$ cat src/rtl/uart_pkg.sv
// -----------------------------------------------------------------------------
// uart_pkg
// Shared definitions for the UART transmitter and receiver:
//   - baud_select encoding constants
//   - baud rate lookup and divisor function (CLK_HZ / (OVERSAMPLE * baud), rounded)
//   - transmitter FSM state type
//   - frame-length constants
// -----------------------------------------------------------------------------
package uart_pkg;

  // baud_select encoding
  localparam logic [2:0] BAUD_300    = 3'b000;
  localparam logic [2:0] BAUD_1200   = 3'b001;
  localparam logic [2:0] BAUD_4800   = 3'b010;
  localparam logic [2:0] BAUD_9600   = 3'b011;
  localparam logic [2:0] BAUD_19200  = 3'b100;
  localparam logic [2:0] BAUD_38400  = 3'b101;
  localparam logic [2:0] BAUD_57600  = 3'b110;
  localparam logic [2:0] BAUD_115200 = 3'b111;

  // Frame shape
  localparam int DATA_BITS     = 8;
  localparam int TICKS_PER_BIT = 16;

  // Divisor counter width; the slowest rate at 50 MHz needs 10417 (14 bits).
  localparam int DIV_W = 16;

  typedef enum logic [2:0] {
    IDLE   = 3'd0,
    START  = 3'd1,
    DATA   = 3'd2,
    PARITY = 3'd3,
    STOP   = 3'd4
  } tx_state_t;

  function automatic int baud_rate(input logic [2:0] sel);
    int rate;
    case (sel)
      BAUD_300:    rate = 300;
      BAUD_1200:   rate = 1200;
      BAUD_4800:   rate = 4800;
      BAUD_9600:   rate = 9600;
      BAUD_19200:  rate = 19200;
      BAUD_38400:  rate = 38400;
      BAUD_57600:  rate = 57600;
      default:     rate = 115200;
    endcase
    return rate;
  endfunction

  // Clocks per sample tick, rounded to nearest (half rounds up).
  function automatic int baud_divisor(input int clk_hz, input int oversample,
                                      input logic [2:0] sel);
    int denom;
    denom = oversample * baud_rate(sel);
    return (clk_hz + denom / 2) / denom;
  endfunction

endpackage

$ cat src/rtl/baud_controller.sv
// -----------------------------------------------------------------------------
// baud_controller
// Generates a one-cycle sample_tick every DIV clocks, where DIV is looked up
// from baud_select. Shared unchanged by the transmitter and receiver.
// Ports:
//   clock        system clock
//   reset        synchronous active-high reset
//   clear        restarts the divisor count (tick suppressed this cycle)
//   baud_select  rate select (see uart_pkg encoding)
//   sample_tick  one-cycle pulse when the count reaches DIV-1
// -----------------------------------------------------------------------------
module baud_controller
  import uart_pkg::*;
#(
  parameter int CLK_HZ     = 50_000_000,
  parameter int OVERSAMPLE = TICKS_PER_BIT
) (
  input  logic       clock,
  input  logic       reset,
  input  logic       clear,
  input  logic [2:0] baud_select,
  output logic       sample_tick
);

  logic [DIV_W-1:0] div_table [8];
  logic [DIV_W-1:0] div_last;
  logic [DIV_W-1:0] cnt_reg;

  // Divisor table is fully constant; one entry per baud_select code.
  for (genvar gi = 0; gi < 8; gi++) begin : g_div
    assign div_table[gi] = DIV_W'(baud_divisor(CLK_HZ, OVERSAMPLE, 3'(gi)));
  end

  assign div_last    = div_table[baud_select] - 1'b1;
  assign sample_tick = (cnt_reg == div_last) && !clear;

  always_ff @(posedge clock) begin
    if (reset || clear) begin
      cnt_reg <= '0;
    end else if (cnt_reg == div_last) begin
      cnt_reg <= '0;
    end else begin
      cnt_reg <= cnt_reg + 1'b1;
    end
  end

endmodule

$ cat src/rtl/uart_transmitter.sv
// -----------------------------------------------------------------------------
// uart_transmitter
// Serialises a byte as: start(0), 8 data bits LSB first, even parity, stop(1).
// Each bit lasts OVERSAMPLE sample ticks from baud_controller.
// Ports:
//   clock        system clock
//   reset        synchronous active-high reset
//   baud_select  rate select, latched when a write is accepted
//   Tx_EN        enable; low forces idle and aborts a frame in progress
//   Tx_WR        single-cycle write strobe
//   Tx_DATA      byte to send, latched when a write is accepted
//   TxD          serial output, idles high
//   Tx_BUSY      high while a frame is being sent
//   Tx_DONE      one-cycle pulse after the stop bit completes
// -----------------------------------------------------------------------------
module uart_transmitter
  import uart_pkg::*;
#(
  parameter int CLK_HZ     = 50_000_000,
  parameter int OVERSAMPLE = TICKS_PER_BIT
) (
  input  logic       clock,
  input  logic       reset,
  input  logic [2:0] baud_select,
  input  logic       Tx_EN,
  input  logic       Tx_WR,
  input  logic [7:0] Tx_DATA,
  output logic       TxD,
  output logic       Tx_BUSY,
  output logic       Tx_DONE
);

  localparam int TICK_W = $clog2(OVERSAMPLE);
  localparam int BIT_W  = $clog2(DATA_BITS);
  localparam logic [TICK_W-1:0] LAST_TICK = TICK_W'(OVERSAMPLE - 1);
  localparam logic [BIT_W-1:0]  LAST_BIT  = BIT_W'(DATA_BITS - 1);

  tx_state_t            state_reg,    state_next;
  logic [TICK_W-1:0]    tick_cnt_reg, tick_cnt_next;
  logic [BIT_W-1:0]     bit_cnt_reg,  bit_cnt_next;
  logic [DATA_BITS-1:0] shift_reg,    shift_next;
  logic                 parity_reg,   parity_next;
  logic [2:0]           baud_reg,     baud_next;
  logic                 txd_reg,      txd_next;
  logic                 busy_reg,     busy_next;
  logic                 done_reg,     done_next;

  logic accept;
  logic sample_tick;
  logic bit_end;

  // The done cycle is already IDLE, so this also covers back-to-back writes.
  assign accept  = Tx_EN && Tx_WR && (state_reg == IDLE);
  assign bit_end = sample_tick && (tick_cnt_reg == LAST_TICK);

  // Divisor restarts on acceptance so the start bit is a full period long,
  // and runs from the latched rate so mid-frame baud changes are ignored.
  baud_controller #(
    .CLK_HZ     (CLK_HZ),
    .OVERSAMPLE (OVERSAMPLE)
  ) u_baud (
    .clock       (clock),
    .reset       (reset),
    .clear       (!Tx_EN || accept),
    .baud_select (baud_reg),
    .sample_tick (sample_tick)
  );

  always_ff @(posedge clock) begin
    if (reset) begin
      state_reg    <= IDLE;
      tick_cnt_reg <= '0;
      bit_cnt_reg  <= '0;
      shift_reg    <= '0;
      parity_reg   <= 1'b0;
      baud_reg     <= '0;
      txd_reg      <= 1'b1;
      busy_reg     <= 1'b0;
      done_reg     <= 1'b0;
    end else begin
      state_reg    <= state_next;
      tick_cnt_reg <= tick_cnt_next;
      bit_cnt_reg  <= bit_cnt_next;
      shift_reg    <= shift_next;
      parity_reg   <= parity_next;
      baud_reg     <= baud_next;
      txd_reg      <= txd_next;
      busy_reg     <= busy_next;
      done_reg     <= done_next;
    end
  end

  always_comb begin
    state_next    = state_reg;
    tick_cnt_next = tick_cnt_reg;
    bit_cnt_next  = bit_cnt_reg;
    shift_next    = shift_reg;
    parity_next   = parity_reg;
    baud_next     = baud_reg;
    done_next     = 1'b0;

    if (!Tx_EN) begin
      // Abort: straight back to idle with no completion pulse.
      state_next    = IDLE;
      tick_cnt_next = '0;
      bit_cnt_next  = '0;
    end else begin
      if (state_reg != IDLE && sample_tick) begin
        tick_cnt_next = bit_end ? '0 : tick_cnt_reg + 1'b1;
      end

      case (state_reg)
        IDLE: begin
          if (accept) begin
            state_next    = START;
            shift_next    = Tx_DATA;
            parity_next   = ^Tx_DATA;
            baud_next     = baud_select;
            tick_cnt_next = '0;
            bit_cnt_next  = '0;
          end
        end
        START: begin
          if (bit_end) state_next = DATA;
        end
        DATA: begin
          if (bit_end) begin
            shift_next   = {1'b0, shift_reg[DATA_BITS-1:1]};
            bit_cnt_next = bit_cnt_reg + 1'b1;
            if (bit_cnt_reg == LAST_BIT) state_next = PARITY;
          end
        end
        PARITY: begin
          if (bit_end) state_next = STOP;
        end
        STOP: begin
          if (bit_end) begin
            state_next = IDLE;
            done_next  = 1'b1;
          end
        end
        default: state_next = IDLE;
      endcase
    end
  end

  // Line level and busy follow the next state so they change on the same
  // edge as the FSM (write accepted -> TxD low one cycle later).
  always_comb begin
    txd_next = 1'b1;
    case (state_next)
      START:   txd_next = 1'b0;
      DATA:    txd_next = shift_next[0];
      PARITY:  txd_next = parity_next;
      default: txd_next = 1'b1;
    endcase
    busy_next = (state_next != IDLE);
  end

  assign TxD     = txd_reg;
  assign Tx_BUSY = busy_reg;
  assign Tx_DONE = done_reg;

endmodule

$ cat config.mk
export PLATFORM = ihp-sg13g2
export DESIGN_NAME = uart_transmitter
export DESIGN_NICKNAME = d
export VERILOG_FILES = /design/src/rtl/uart_pkg.sv /design/src/rtl/baud_controller.sv /design/src/rtl/uart_transmitter.sv
export SDC_FILE = /design/constraint.sdc
export NUM_CORES = 1
export LEC_CHECK = 0
export BUFFER_PORTS_ARGS = -buffer_cell sg13g2_buf_2
export CAP_MARGIN = 20
export CORE_MARGIN = 20
export CORE_UTILIZATION = 24
export DETAILED_ROUTE_END_ITERATION = 16
export PLACE_DENSITY = 0.45
export SLEW_MARGIN = 25
export SYNTH_ARGS = -nofsm -noshare
export SYNTH_HDL_FRONTEND = slang
export SYNTH_SLANG_ARGS = --single-unit
$ cat constraint.sdc
create_clock -name clock -period 2 [get_ports clock]
set_input_delay 0.1 -clock clock [delete_from_list [all_inputs] [get_ports clock]]
set_output_delay 0.1 -clock clock [all_outputs]
set_load 0.02 [all_outputs]
==> results of run 1 <==
-- power by group through the flow --
stage	logic [mW]	registers, mW	clock network [mW]
floorplan	0.0997	1.14	0
global placement	0.114	1.14	0
detailed placement	0.114	1.14	0
CTS	0.114	1.13	0.601
global route	0.129	1.13	0.632
finish	0.114	1.13	0.577
-- metal layers --
layer / vias to the layer above / track usage, %
Metal3: 60 / 6.19
Metal1: 1162 / -
Metal5: - / 0
Metal4: 0 / 0.0676
Metal2: 972 / 8.39
-- worst max-delay path: stages, from the launching register on --
cell	delay (ns)
dfrbpq_1	0.23
buf_1	0.16
nand3_1	0.10
a21oi_1	0.10
o21ai_1	0.07
a221oi_1	0.34
buf_2	0.21
nand3_1	0.11
or4_1	0.18
a21oi_1	0.11
a22oi_1	0.09
-- per-stage QoR --
stage | hold slack (ns) | util, %
after floorplan | 0.153 | -
after detailed placement | 0.290 | 25.9
after global placement | 0.287 | 25.9
after CTS | 0.0952 | 27.2
final | 0.100 | 27.2
after global routing | 0.109 | 27.2
-- layout by cell type, fill, tap and decap left out, drive strengths merged, types with 10 or more instances in the layout --
cell type / count
xnor2: 18
a22oi: 11
xor2: 10
nor3: 10
a21oi: 28
buf: 50
o21ai: 14
inv: 20
nand3: 12
nand2: 32
tiehi: 41
nor2: 34
dfrbpq: 41
-- synth_stat cells (all sizes together), types with 3 or more instances --
cell	number	area (um^2)
dfrbpq	41	2010
nor2	34	250
nand2	32	236
a21oi	28	259
buf	22	486
xnor2	18	261
o21ai	14	127
inv	13	72.6
nand3	12	109
a22oi	11	119
nor3	10	98.0
xor2	10	145
nand4	9	98.0
and2	8	72.6
nand2b	8	78.0
and3	5	63.5
and4	5	72.6
a221oi	4	58.1
a21o	3	38.1
or2	3	27.2
-- layout make-up --
| type | count | area, um^2 |
|---|---|---|
| timing repair buffer | 41 | 348 |
| tie | 41 | 298 |
| clock inverter | 7 | 38.1 |
| sequential | 41 | 2010 |
| fill | 1340 | 14000 |
| clock buffer | 9 | 212 |
| multi-input combinational | 223 | 2240 |
| inverter | 13 | 72.6 |
-- cells by family after synthesis --
group                  Yosys count  synth area share, %
AND/OR/NAND/NOR                134                 25.2
buffers and inverters           35                 11.6
multiplexers                     1                0.377
flip-flops                      41                 41.7
XOR/XNOR                        28                 8.45
other                            1                0.151
AO/OA/AOI/OAI                   60                 12.5
-- worst min path at each step --
stage / start / endpoint / slack (ns) / cells past startpoint
floorplan: reset / baud_reg[0]$_SDFFE_PP0P_ / 0.15 / 1
global placement: Tx_DATA[7] / shift_reg[7]$_SDFFE_PP0P_ / 0.29 / 3
detailed placement: Tx_DATA[7] / shift_reg[7]$_SDFFE_PP0P_ / 0.29 / 3
CTS: Tx_DATA[7] / shift_reg[7]$_SDFFE_PP0P_ / 0.1 / 3
global route: baud_select[0] / baud_reg[0]$_SDFFE_PP0P_ / 0.11 / 3
finish: reset / baud_reg[2]$_SDFFE_PP0P_ / 0.1 / 2
==> key figures, run 1 <==
Die
  • Tapcells: 0
  • Core area: 19200 um^2
  • Starting density of the core: 25.1%
  • # rows: 36
  • Die height: 182 um
  • Die Span X: 182 um
  • Die area: 33000 um^2
  • I/O Pins: 18

Clocking
  • Max Root-Sink Buffers: 2
  • TritonCTS clock tree: done
  • Worst-skew pair later-pin latency: 0.18 ns
  • H-Tree Depth: 3
  • Clk sinks: 41
  • Setup Fix Bufs, Post-CTS: 0
  • CTS-repair resized insts: 0
  • TritonCTS Buffers: 9
  • Root Buffer: buf_8
  • CTS Hold Bufs: 0
  • Clk slew on worst S/H paths: 0.03 ns

GRT
  • Overflow after GRT: 0
  • First-pass GRT wire length: 13400 um
  • Total Routing Usage GR: 3.60%
  • Initial antenna violation count: 0
  • Largest net degree at the start of global routing: 9
  • Number of global-route vias before repair: 2241

Place
  • GPL Wtd Cong: 0.489
  • Pre-CTS WS: 0.176 ns
  • PortBufs: 17
  • Area post-placement: 4960 um^2
  • Post-DP HPWL: 6560 um
  • Post-Place Cells: 359

Critical path
  • CP Max Fanout: 7
  • WP data arrival: 1.88 ns
  • R2R Path Start: u_baud.cnt_reg[0]$_SDFF_PP0_
  • Startpoint types: flop
  • R2R depth: 10
  • CP required: 2.04 ns
  • Setup crit end: TxD$_SDFF_PP1_
  • Worst R2R End: TxD$_SDFF_PP1_
  • Crit. End Element: flop
  • Launch point of the worst path: u_baud.cnt_reg[0]$_SDFF_PP0_
  • R2r setup slk: 0.16 ns
  • Critical path class: flop to flop

Power and ir drop
  • Lkg Pwr: 885 nW
  • Power density cells: 350 nW/um^2
  • Switch share: 17.0%
  • Max VDD drop: 2.36 mV
  • Flop pwr share: 62.2%
  • Pwr Total: 1.82 mW
  • Combinational power share: 6.2%
  • Net switching power: 0.310 mW
  • Clock power frac: 31.6%
  • Cell-internal power: 1.51 mW

Timing
  • RSZ-0062 raised after global routing: no
  • Pins over their fanout limit: 0
  • Hold Vio Cnt, Final: 0
  • Pins Over Slew Limit: 0
  • Setup TNS: 0 ns
  • Final period util: 91.8%
  • Slew @ Worst Pin: 0.389 ns
  • Max Freq: 544 MHz
  • # setup viols final: 0
  • Max Clock Skew: 0.00243 ns
  • Tmin final: 1.84 ns
  • Slew headroom: 84.5%
  • Setup ws final: 0.163 ns

Finish
  • Final instance area: 5210 um^2
  • Finished Layout Cells: 375
  • Layout net count: 385
  • Max FFs per register: 16
  • ANT cells: 0
  • Syn-to-layout area delta: 8.37%
  • Layout cell share with drive strength beyond 1: 9.60%

Synth
  • Post-synth design cell area: 4810 um^2
  • Predominant post-synthesis flop cell: dfrbpq_1
  • Netlist cell types: 37
  • Mean Syn Cell Area: 16.0 um^2
  • Sequential fraction of the synthesis area: 41.7%
  • Cells after Synth: 300
  • Seq cells post-synth: 41
  • Warnings, synthesis: 1

Detailed routing
  • Total wire length: 8420 um
  • Wire per inst: 22.4 um
  • Pre-antenna DRT Iters: 4
  • Antenna viol nets, final: 0
  • Via/cell ratio: 5.85
  • Top routing layer in use: Metal4
  • Initial DRC count: 97
  • WL Metal4: 194 um
  • Vias: 2194
  • Metal2 WL: 4120 um
  • DR WL Metal3: 4100 um
  • DRC viols: 0

Min path
  • Hold crit path type: input pin to flop

Run
  • Number of max-cap violations: 0

Run status
  • Status: finished clean
Power figures use the tool's default switching activity.
==> run 2, diff against run 1 <==
- SYNTH_HIERARCHICAL: not set -> 1
==> run 2 against run 1 <==
  * Synthesized cell count is 3.0% higher
  * Setup slack worse by 0.086 ns
  * Combinational power grew 25%
  * Non-clock buffer count increased by 14
  * Worst hold slack got worse by 0.043 ns
  * Count of clock-buffer cells in the layout did not move
  * Sequential share of layout area decreased by 3.3 points
  * Cell count is 7.2% higher
  * Global-route usage up 0.14 points
==> key figures, run 2 <==
Clocking
  • TritonCTS clock tree: done
  • Root Buffer: buf_8
  • Clk slew on worst S/H paths: 0.03 ns (about the same)
  • Clk sinks: 41 (unchanged)
  • CTS Hold Bufs: 0 (unchanged)
  • TritonCTS Buffers: 9 (unchanged)
  • Worst-skew pair later-pin latency: 0.18 ns (about the same)
  • H-Tree Depth: 3 (unchanged)
  • Max Root-Sink Buffers: 2 (unchanged)

Detailed routing
  • Initial DRC count: 115 (+19%)
  • Antenna viol nets, final: 0 (unchanged)
  • DRC viols: 0 (unchanged)
  • Total wire length: 8930 um (+6.1%)
  • Pre-antenna DRT Iters: 4 (unchanged)
  • Via/cell ratio: 5.71 (-2.3%)
  • Vias: 2297 (+4.7%)
  • Wire per inst: 22.2 um (-0.99%)

Synth
  • Netlist cell types: 38 (+2.7%)
  • Top area cells in the synthesized netlist: dfrbpq_1, nand2_1, xnor2_1
  • Cells after Synth: 309 (+3.0%)
  • Synth area leader: dfrbpq_1
  • Mean Syn Cell Area: 15.8 um^2 (-1.3%)
  • Predominant post-synthesis flop cell: dfrbpq_1
  • Seq cells post-synth: 41 (unchanged)
  • Post-synth top cells: dfrbpq_1, nand2_1, nor2_1
  • Warnings, synthesis: 4 (+3)
  • Area share of the largest cell type after synthesis: 41.1% (-0.67 points)
  • Sequential fraction of the synthesis area: 41.1% (-0.67 points)
  • Most frequent cell after synthesis: dfrbpq_1
  • Post-synth design cell area: 4890 um^2 (+1.6%)

Finish
  • FF+latch area: 2010 um^2 (+0.27%)
  • Layout cell share with drive strength beyond 1: 17.7% (+8.1 points)
  • Finished Layout Cells: 402 (+7.2%)
  • Max FFs per register: 16 (unchanged)
  • Fill count: 1398 (+4.3%)
  • Commonest non-fill, non-tap cells in the layout: tiehi, dfrbpq_1, nand2_1
  • ANT cells: 0 (unchanged)
  • Syn-to-layout area delta: 16.8%
  • Layout net count: 412 (+7.0%)
  • Final instance area: 5710 um^2 (+9.5%)
  • Most common cell after layout, fill and taps aside: tiehi
  • Area of the multi-input gates: 2570 um^2 (+15%)

Die
  • Die height: 183 um (+0.63%)
  • Tapcells: 0 (unchanged)
  • Starting density of the core: 24.5% (-0.53 points)
  • Die Span X: 183 um (+0.63%)
  • # rows: 37 (+2.8%)
  • I/O Pins: 18 (unchanged)
  • Die area: 33400 um^2 (+1.3%)
  • Core area: 19900 um^2 (+3.8%)

Critical path
  • Critical path class: flop to flop
  • CP required: 2.05 ns (about the same)
  • Startpoint types: flop
  • R2R Path Start: baud_reg[0]$_SDFFE_PP0P_
  • CP Max Fanout: 6 (-1)
  • Crit. End Element: flop
  • WP data arrival: 1.97 ns (+0.09 ns)
  • R2r setup slk: 0.08 ns (-0.09 ns)
  • R2R depth: 13 (+3)
  • Worst R2R End: shift_reg[1]$_SDFFE_PP0P_

Min path
  • Cells on Worst Hold Path: 2 (unchanged)
  • Hold crit path type: input pin to flop
  • Hold_sp: reset
  • WHS Endpoint: state_reg[1]$_SDFF_PP0_

Run status
  • Status: finished clean

Place
  • GPL Wtd Cong: 0.494 (+0.98%)
  • PortBufs: 17 (unchanged)
  • Post-Place Cells: 383 (+6.7%)
  • Area post-placement: 5320 um^2 (+7.2%)
  • Post-DP HPWL: 6780 um (+3.4%)

GRT
  • Total Routing Usage GR: 3.74% (+0.14 points)
  • Overflow after GRT: 0 (unchanged)
  • Number of global-route vias before repair: 2315 (+3.3%)
  • Largest net degree at the start of global routing: 9 (unchanged)
  • Initial antenna violation count: 0 (unchanged)
  • First-pass GRT wire length: 14300 um (+7.0%)

Timing
  • Final period util: 96.2% (+4.3 points)
  • Pins over their fanout limit: 0 (unchanged)
  • Slew headroom: 86.5% (+2.0 points)
  • Hold Vio Cnt, Final: 0 (unchanged)
  • Max Clock Skew: 0.00439 ns (+0.00196 ns)
  • Slew @ Worst Pin: 0.338 ns (-0.0503 ns)
  • RSZ-0062 raised after global routing: yes
  • # setup viols final: 0 (unchanged)
  • Max Freq: 520 MHz (-4.5%)
  • Pins Over Slew Limit: 0 (unchanged)
  • Tmin final: 1.92 ns (+0.0862 ns)

Run
  • Number of max-cap violations: 0 (unchanged)

Power and ir drop
  • Lkg Pwr: 904 nW (+2.2%)
  • Power density cells: 327 nW/um^2 (-6.4%)
  • Max VDD drop: 2.49 mV (+5.7%)
-- run 2: cell count changes after synthesis, moves of 3 or more --
cell      before  now
nand4_1        9    6
nor2_1        33   24
a21oi_1       27   22
nand2b_1       7   13
buf_16         5    1
inv_1         12    7
nand3_1       12   15
nand2_1       31   39
nor2b_1        2    8
a21o_1         3    7
o21ai_1       14   11
a21oi_2        1   10
-- run 2: area by class of cell --
type                    count  area share, %
multi-input cells         242           45.0
flip-flops and latches     41           35.3
repair buffers             55           9.47
clock buffers               9           3.72
clock inverters             7          0.667
tie cells                  41           5.21
inverters                   7          0.667
-- run 2: kinds of logic after synthesis --
logic type	after synthesis	share of synthesized area, %
AOI/OAI and AO/OA	65	14.6
other	2	0.297
xor gates and xnor gates	28	8.31
buffers and inverters	24	7.27
and+or+nand+nor	146	27.3
muxes	3	1.11
DFF	41	41.1
-- run 2: what timing repair did --
| item | CTS | global route |
|---|---|---|
| setup endpoints to repair | 11 | 16 |
| pin swaps | 3 | 10 |
| resized for setup | 2 | 22 |
| setup buffers | 2 | 2 |
-- run 2: worst max path at each step --
stage	start	endpoint	cells past startpoint
floorplan	baud_reg[0]$_SDFFE_PP0P_	TxD$_SDFF_PP1_	12
global placement	baud_reg[0]$_SDFFE_PP0P_	shift_reg[1]$_SDFFE_PP0P_	13
detailed placement	baud_reg[2]$_SDFFE_PP0P_	shift_reg[1]$_SDFFE_PP0P_	13
CTS	baud_reg[0]$_SDFFE_PP0P_	Tx_BUSY$_SDFF_PP0_	11
global route	baud_reg[0]$_SDFFE_PP0P_	Tx_BUSY$_SDFF_PP0_	11
finish	baud_reg[0]$_SDFFE_PP0P_	shift_reg[1]$_SDFFE_PP0P_	13
-- run 2: worst max-delay path: stages (launching register included) --
cell and delay [ns]:
dfrbpq_2 0.20, buf_2 0.08, xor2_1 0.11, or4_1 0.17, a21o_1 0.13, a221oi_1 0.19
and3_1 0.18, nand4_1 0.16, nor4_2 0.13, buf_4 0.15, buf_8 0.08, a22oi_1 0.05
nand2b_1 0.11, a21oi_2 0.07
-- run 2: routing by layer --
layer	global-route usage [%]	vias up	wire (um)
Metal4	0	0	60
Metal2	8.67	1042	4670
Metal1	-	1243	-
Metal3	6.51	12	4200
Metal5	0	-	0
-- run 2: power by group --
part / total (mW) / switching [mW] / internal (mW)
logic: 0.143 / 0.0843 / 0.0586
clock network: 0.593 / 0.251 / 0.342
registers: 1.13 / 0.00743 / 1.13
total: 1.87 / 0.342 / 1.53
-- run 2: through the flow --
step | power (mW) | TNS [ns] | util, % | hold slack, ns | setup WS, ns
floorplan | 1.25 | 0 | - | 0.153 | 0.205
detailed placement | 1.28 | -0.256 | 26.7 | 0.239 | -0.0475
global placement | 1.28 | -0.0141 | 26.7 | 0.240 | -0.00863
finish | 1.87 | 0 | 28.6 | 0.0573 | 0.0769
global route | 1.95 | -0.802 | 28.6 | 0.0457 | -0.102
CTS | 1.89 | 0 | 28.0 | 0.0474 | 0.0212
==> run 3, diff against run 2 <==
- CELL_PAD_IN_SITES_DETAIL_PLACEMENT: not set -> 1
- CELL_PAD_IN_SITES_GLOBAL_PLACEMENT: not set -> 2
- PLACE_DENSITY: 0.45 -> 0.59
==> run 3 against run 2 <==
  * Die area is the same
  * Critical path depth shrank 2
  * First-iteration DRC count shrank 41%
  * Largest cell class unchanged
  * Critical endpoint is now Tx_BUSY$_SDFF_PP0_
  * Largest power group unchanged
  * Cell count grew 2.5%
==> key figures, run 3 (same netlist as run 2, synthesis figures left out) <==
Timing
  • Setup TNS: 0 ns (unchanged)
  • # setup viols final: 0 (unchanged)
  • Fin Hold WS: 0.0830 ns (+0.0257 ns)
  • RSZ-0062 raised after global routing: yes
  • Slew @ Worst Pin: 0.368 ns (+0.0303 ns)
  • Hold Vio Cnt, Final: 0 (unchanged)
  • Tmin final: 1.94 ns (+0.0159 ns)
  • Setup ws final: 0.0610 ns (-0.0159 ns)
  • Pins over their fanout limit: 0 (unchanged)
  • Max Clock Skew: 0.00375 ns (-0.000643 ns)
  • Final period util: 97.0% (+0.79 points)
  • Slew headroom: 85.3% (-1.2 points)
  • Pins Over Slew Limit: 0 (unchanged)
  • Max Freq: 516 MHz (-0.82%)

Power and ir drop
  • Lkg Pwr: 871 nW (-3.6%)
  • Pwr Total: 1.87 mW (-0.14%)
  • Power density cells: 326 nW/um^2 (-0.46%)
  • Max VDD drop: 2.31 mV (-7.5%)

Die
  • Core area: 19900 um^2 (unchanged)
  • Starting density of the core: 24.5% (unchanged)
  • Die area: 33400 um^2 (unchanged)
  • I/O Pins: 18 (unchanged)
  • # rows: 37 (unchanged)
  • Die Span X: 183 um (unchanged)
  • Tapcells: 0 (unchanged)
  • Die height: 183 um (unchanged)

Detailed routing
  • Initial DRC count: 68 (-41%)
  • Via/cell ratio: 5.65 (-1.1%)
  • Antenna viol nets, final: 0 (unchanged)
  • DRC viols: 0 (unchanged)
  • Total wire length: 9680 um (+8.4%)
  • Wire per inst: 23.5 um (+5.7%)
  • Pre-antenna DRT Iters: 4 (unchanged)
  • Vias: 2328 (+1.3%)

Critical path
  • Critical-path top delay cell: dfrbpq_2
  • Crit. End Element: flop
  • Crit-path max cell delay: 0.22 ns (+0.02 ns)
  • Critical path class: flop to flop
  • CP Max Fanout: 7 (+1)
  • CP required: 2.06 ns (about the same)
  • Bufs and invs on worst path: 1 (-2)
  • Critical-path cell list: buf_2, xor2_1, nand4_1, a21o_1, a221oi_1, and3_1, and4_1, nand3_1, mux2_1, nand3_1, a21o_1
  • WP data arrival: 2.00 ns (+0.03 ns)
  • Crit path max-delay family: simple AND/OR/NAND/NOR gates
  • Startpoint types: flop

Place
  • Area post-placement: 5330 um^2 (+0.17%)
  • Post-DP HPWL: 7520 um (+11%)
  • GPL Wtd Cong: 0.493 (-0.20%)
  • PortBufs: 17 (unchanged)
  • Pre-CTS WS: -0.0261 ns (+0.0214 ns)
  • Post-Place Cells: 386 (+0.78%)

Clocking
  • Worst-skew pair later-pin latency: 0.18 ns (about the same)
  • Clk slew on worst S/H paths: 0.03 ns (about the same)
  • Clk sinks: 41 (unchanged)
  • Max Root-Sink Buffers: 2 (unchanged)
  • TritonCTS Buffers: 9 (unchanged)
  • H-Tree Depth: 3 (unchanged)
  • CTS Hold Bufs: 0 (unchanged)
  • TritonCTS clock tree: done
  • Root Buffer: buf_8

Finish
  • Layout cell share with drive strength beyond 1: 16.0% (-1.6 points)
  • Fill count: 1497 (+7.1%)
  • Util after Layout: 28.7% (+0.091 points)
  • Final instance area: 5730 um^2 (+0.32%)
  • Most common cell after layout, fill and taps aside: tiehi
  • Layout net count: 422 (+2.4%)
  • Syn-to-layout area delta: 17.2%
  • ANT cells: 0 (unchanged)
  • Finished Layout Cells: 412 (+2.5%)
  • Max FFs per register: 16 (unchanged)
  • Commonest non-fill, non-tap cells in the layout: tiehi, dfrbpq_1, nand2_1

GRT
  • Initial antenna violation count: 0 (unchanged)
  • Total Routing Usage GR: 4.09% (+0.35 points)
  • First-pass GRT wire length: 15700 um (+9.3%)
  • Largest net degree at the start of global routing: 9 (unchanged)
  • Number of global-route vias before repair: 2581 (+11%)
  • Overflow after GRT: 0 (unchanged)

Run status
  • Status: finished clean

Run
  • Number of max-cap violations: 0 (unchanged)

Min path
  • Hold crit path type: input pin to flop
## run 3: changes by cell type in the layout (fill, tap and decap cells not counted), moves of 2 or more
cell | previous run | this run
nand2_1 | 35 | 38
nand2_2 | 4 | 1
buf_2 | 21 | 24
buf_8 | 14 | 12
buf_1 | 26 | 36
## run 3: report_power, final
group          internal [mW]  switching (mW)
combinational         0.0611          0.0856
clock                  0.341           0.244
sequential              1.13         0.00752
total                   1.53           0.337
## run 3: worst register-to-register path, stage by stage (launching register included)
cell      delay (ns)
dfrbpq_2        0.22
buf_2           0.10
xor2_1          0.13
nand4_1         0.13
a21o_1          0.15
a221oi_1        0.14
and3_1          0.16
and4_1          0.21
nand3_1         0.16
mux2_1          0.19
nand3_1         0.09
a21o_1          0.14
## run 3: layout make-up
type / count / area, um^2 / share of cell area (%)
Timing Repair Buffer: 65 / 579 / 10.1
Tie cell: 41 / 298 / 5.19
Sequential cell: 41 / 2010 / 35.1
Inverter: 7 / 38.1 / 0.665
Multi-Input combinational cell: 242 / 2550 / 44.5
Clock buffer: 9 / 212 / 3.70
Clock inverter: 7 / 38.1 / 0.665
## run 3: worst paths after layout
| path | from | to | cells after the start | slack (ns) |
|---|---|---|---|---|
| setup reg to reg | baud_reg[0]$_SDFFE_PP0P_ | Tx_BUSY$_SDFF_PP0_ | 11 | 0.06 |
| hold reg to reg | shift_reg[1]$_SDFFE_PP0P_ | shift_reg[1]$_SDFFE_PP0P_ | 2 | 0.30 |
| setup / recovery | baud_reg[0]$_SDFFE_PP0P_ | Tx_BUSY$_SDFF_PP0_ | 11 | 0.06 |
| hold / removal | reset | baud_reg[0]$_SDFFE_PP0P_ | 2 | 0.08 |
## run 3: repair_timing
action | CTS | global route
pin swaps | 2 | 15
setup buffers | 1 | 9
endpoints found under the setup margin | 8 | 15
resized for setup | 3 | 13
## run 3: per-layer routing
layer	up-vias	wire length [um]	global-route usage (%)
Metal2	1057	5220	9.67
Metal4	0	22	0
Metal1	1259	-	-
Metal3	12	4440	6.99
Metal5	-	0	0
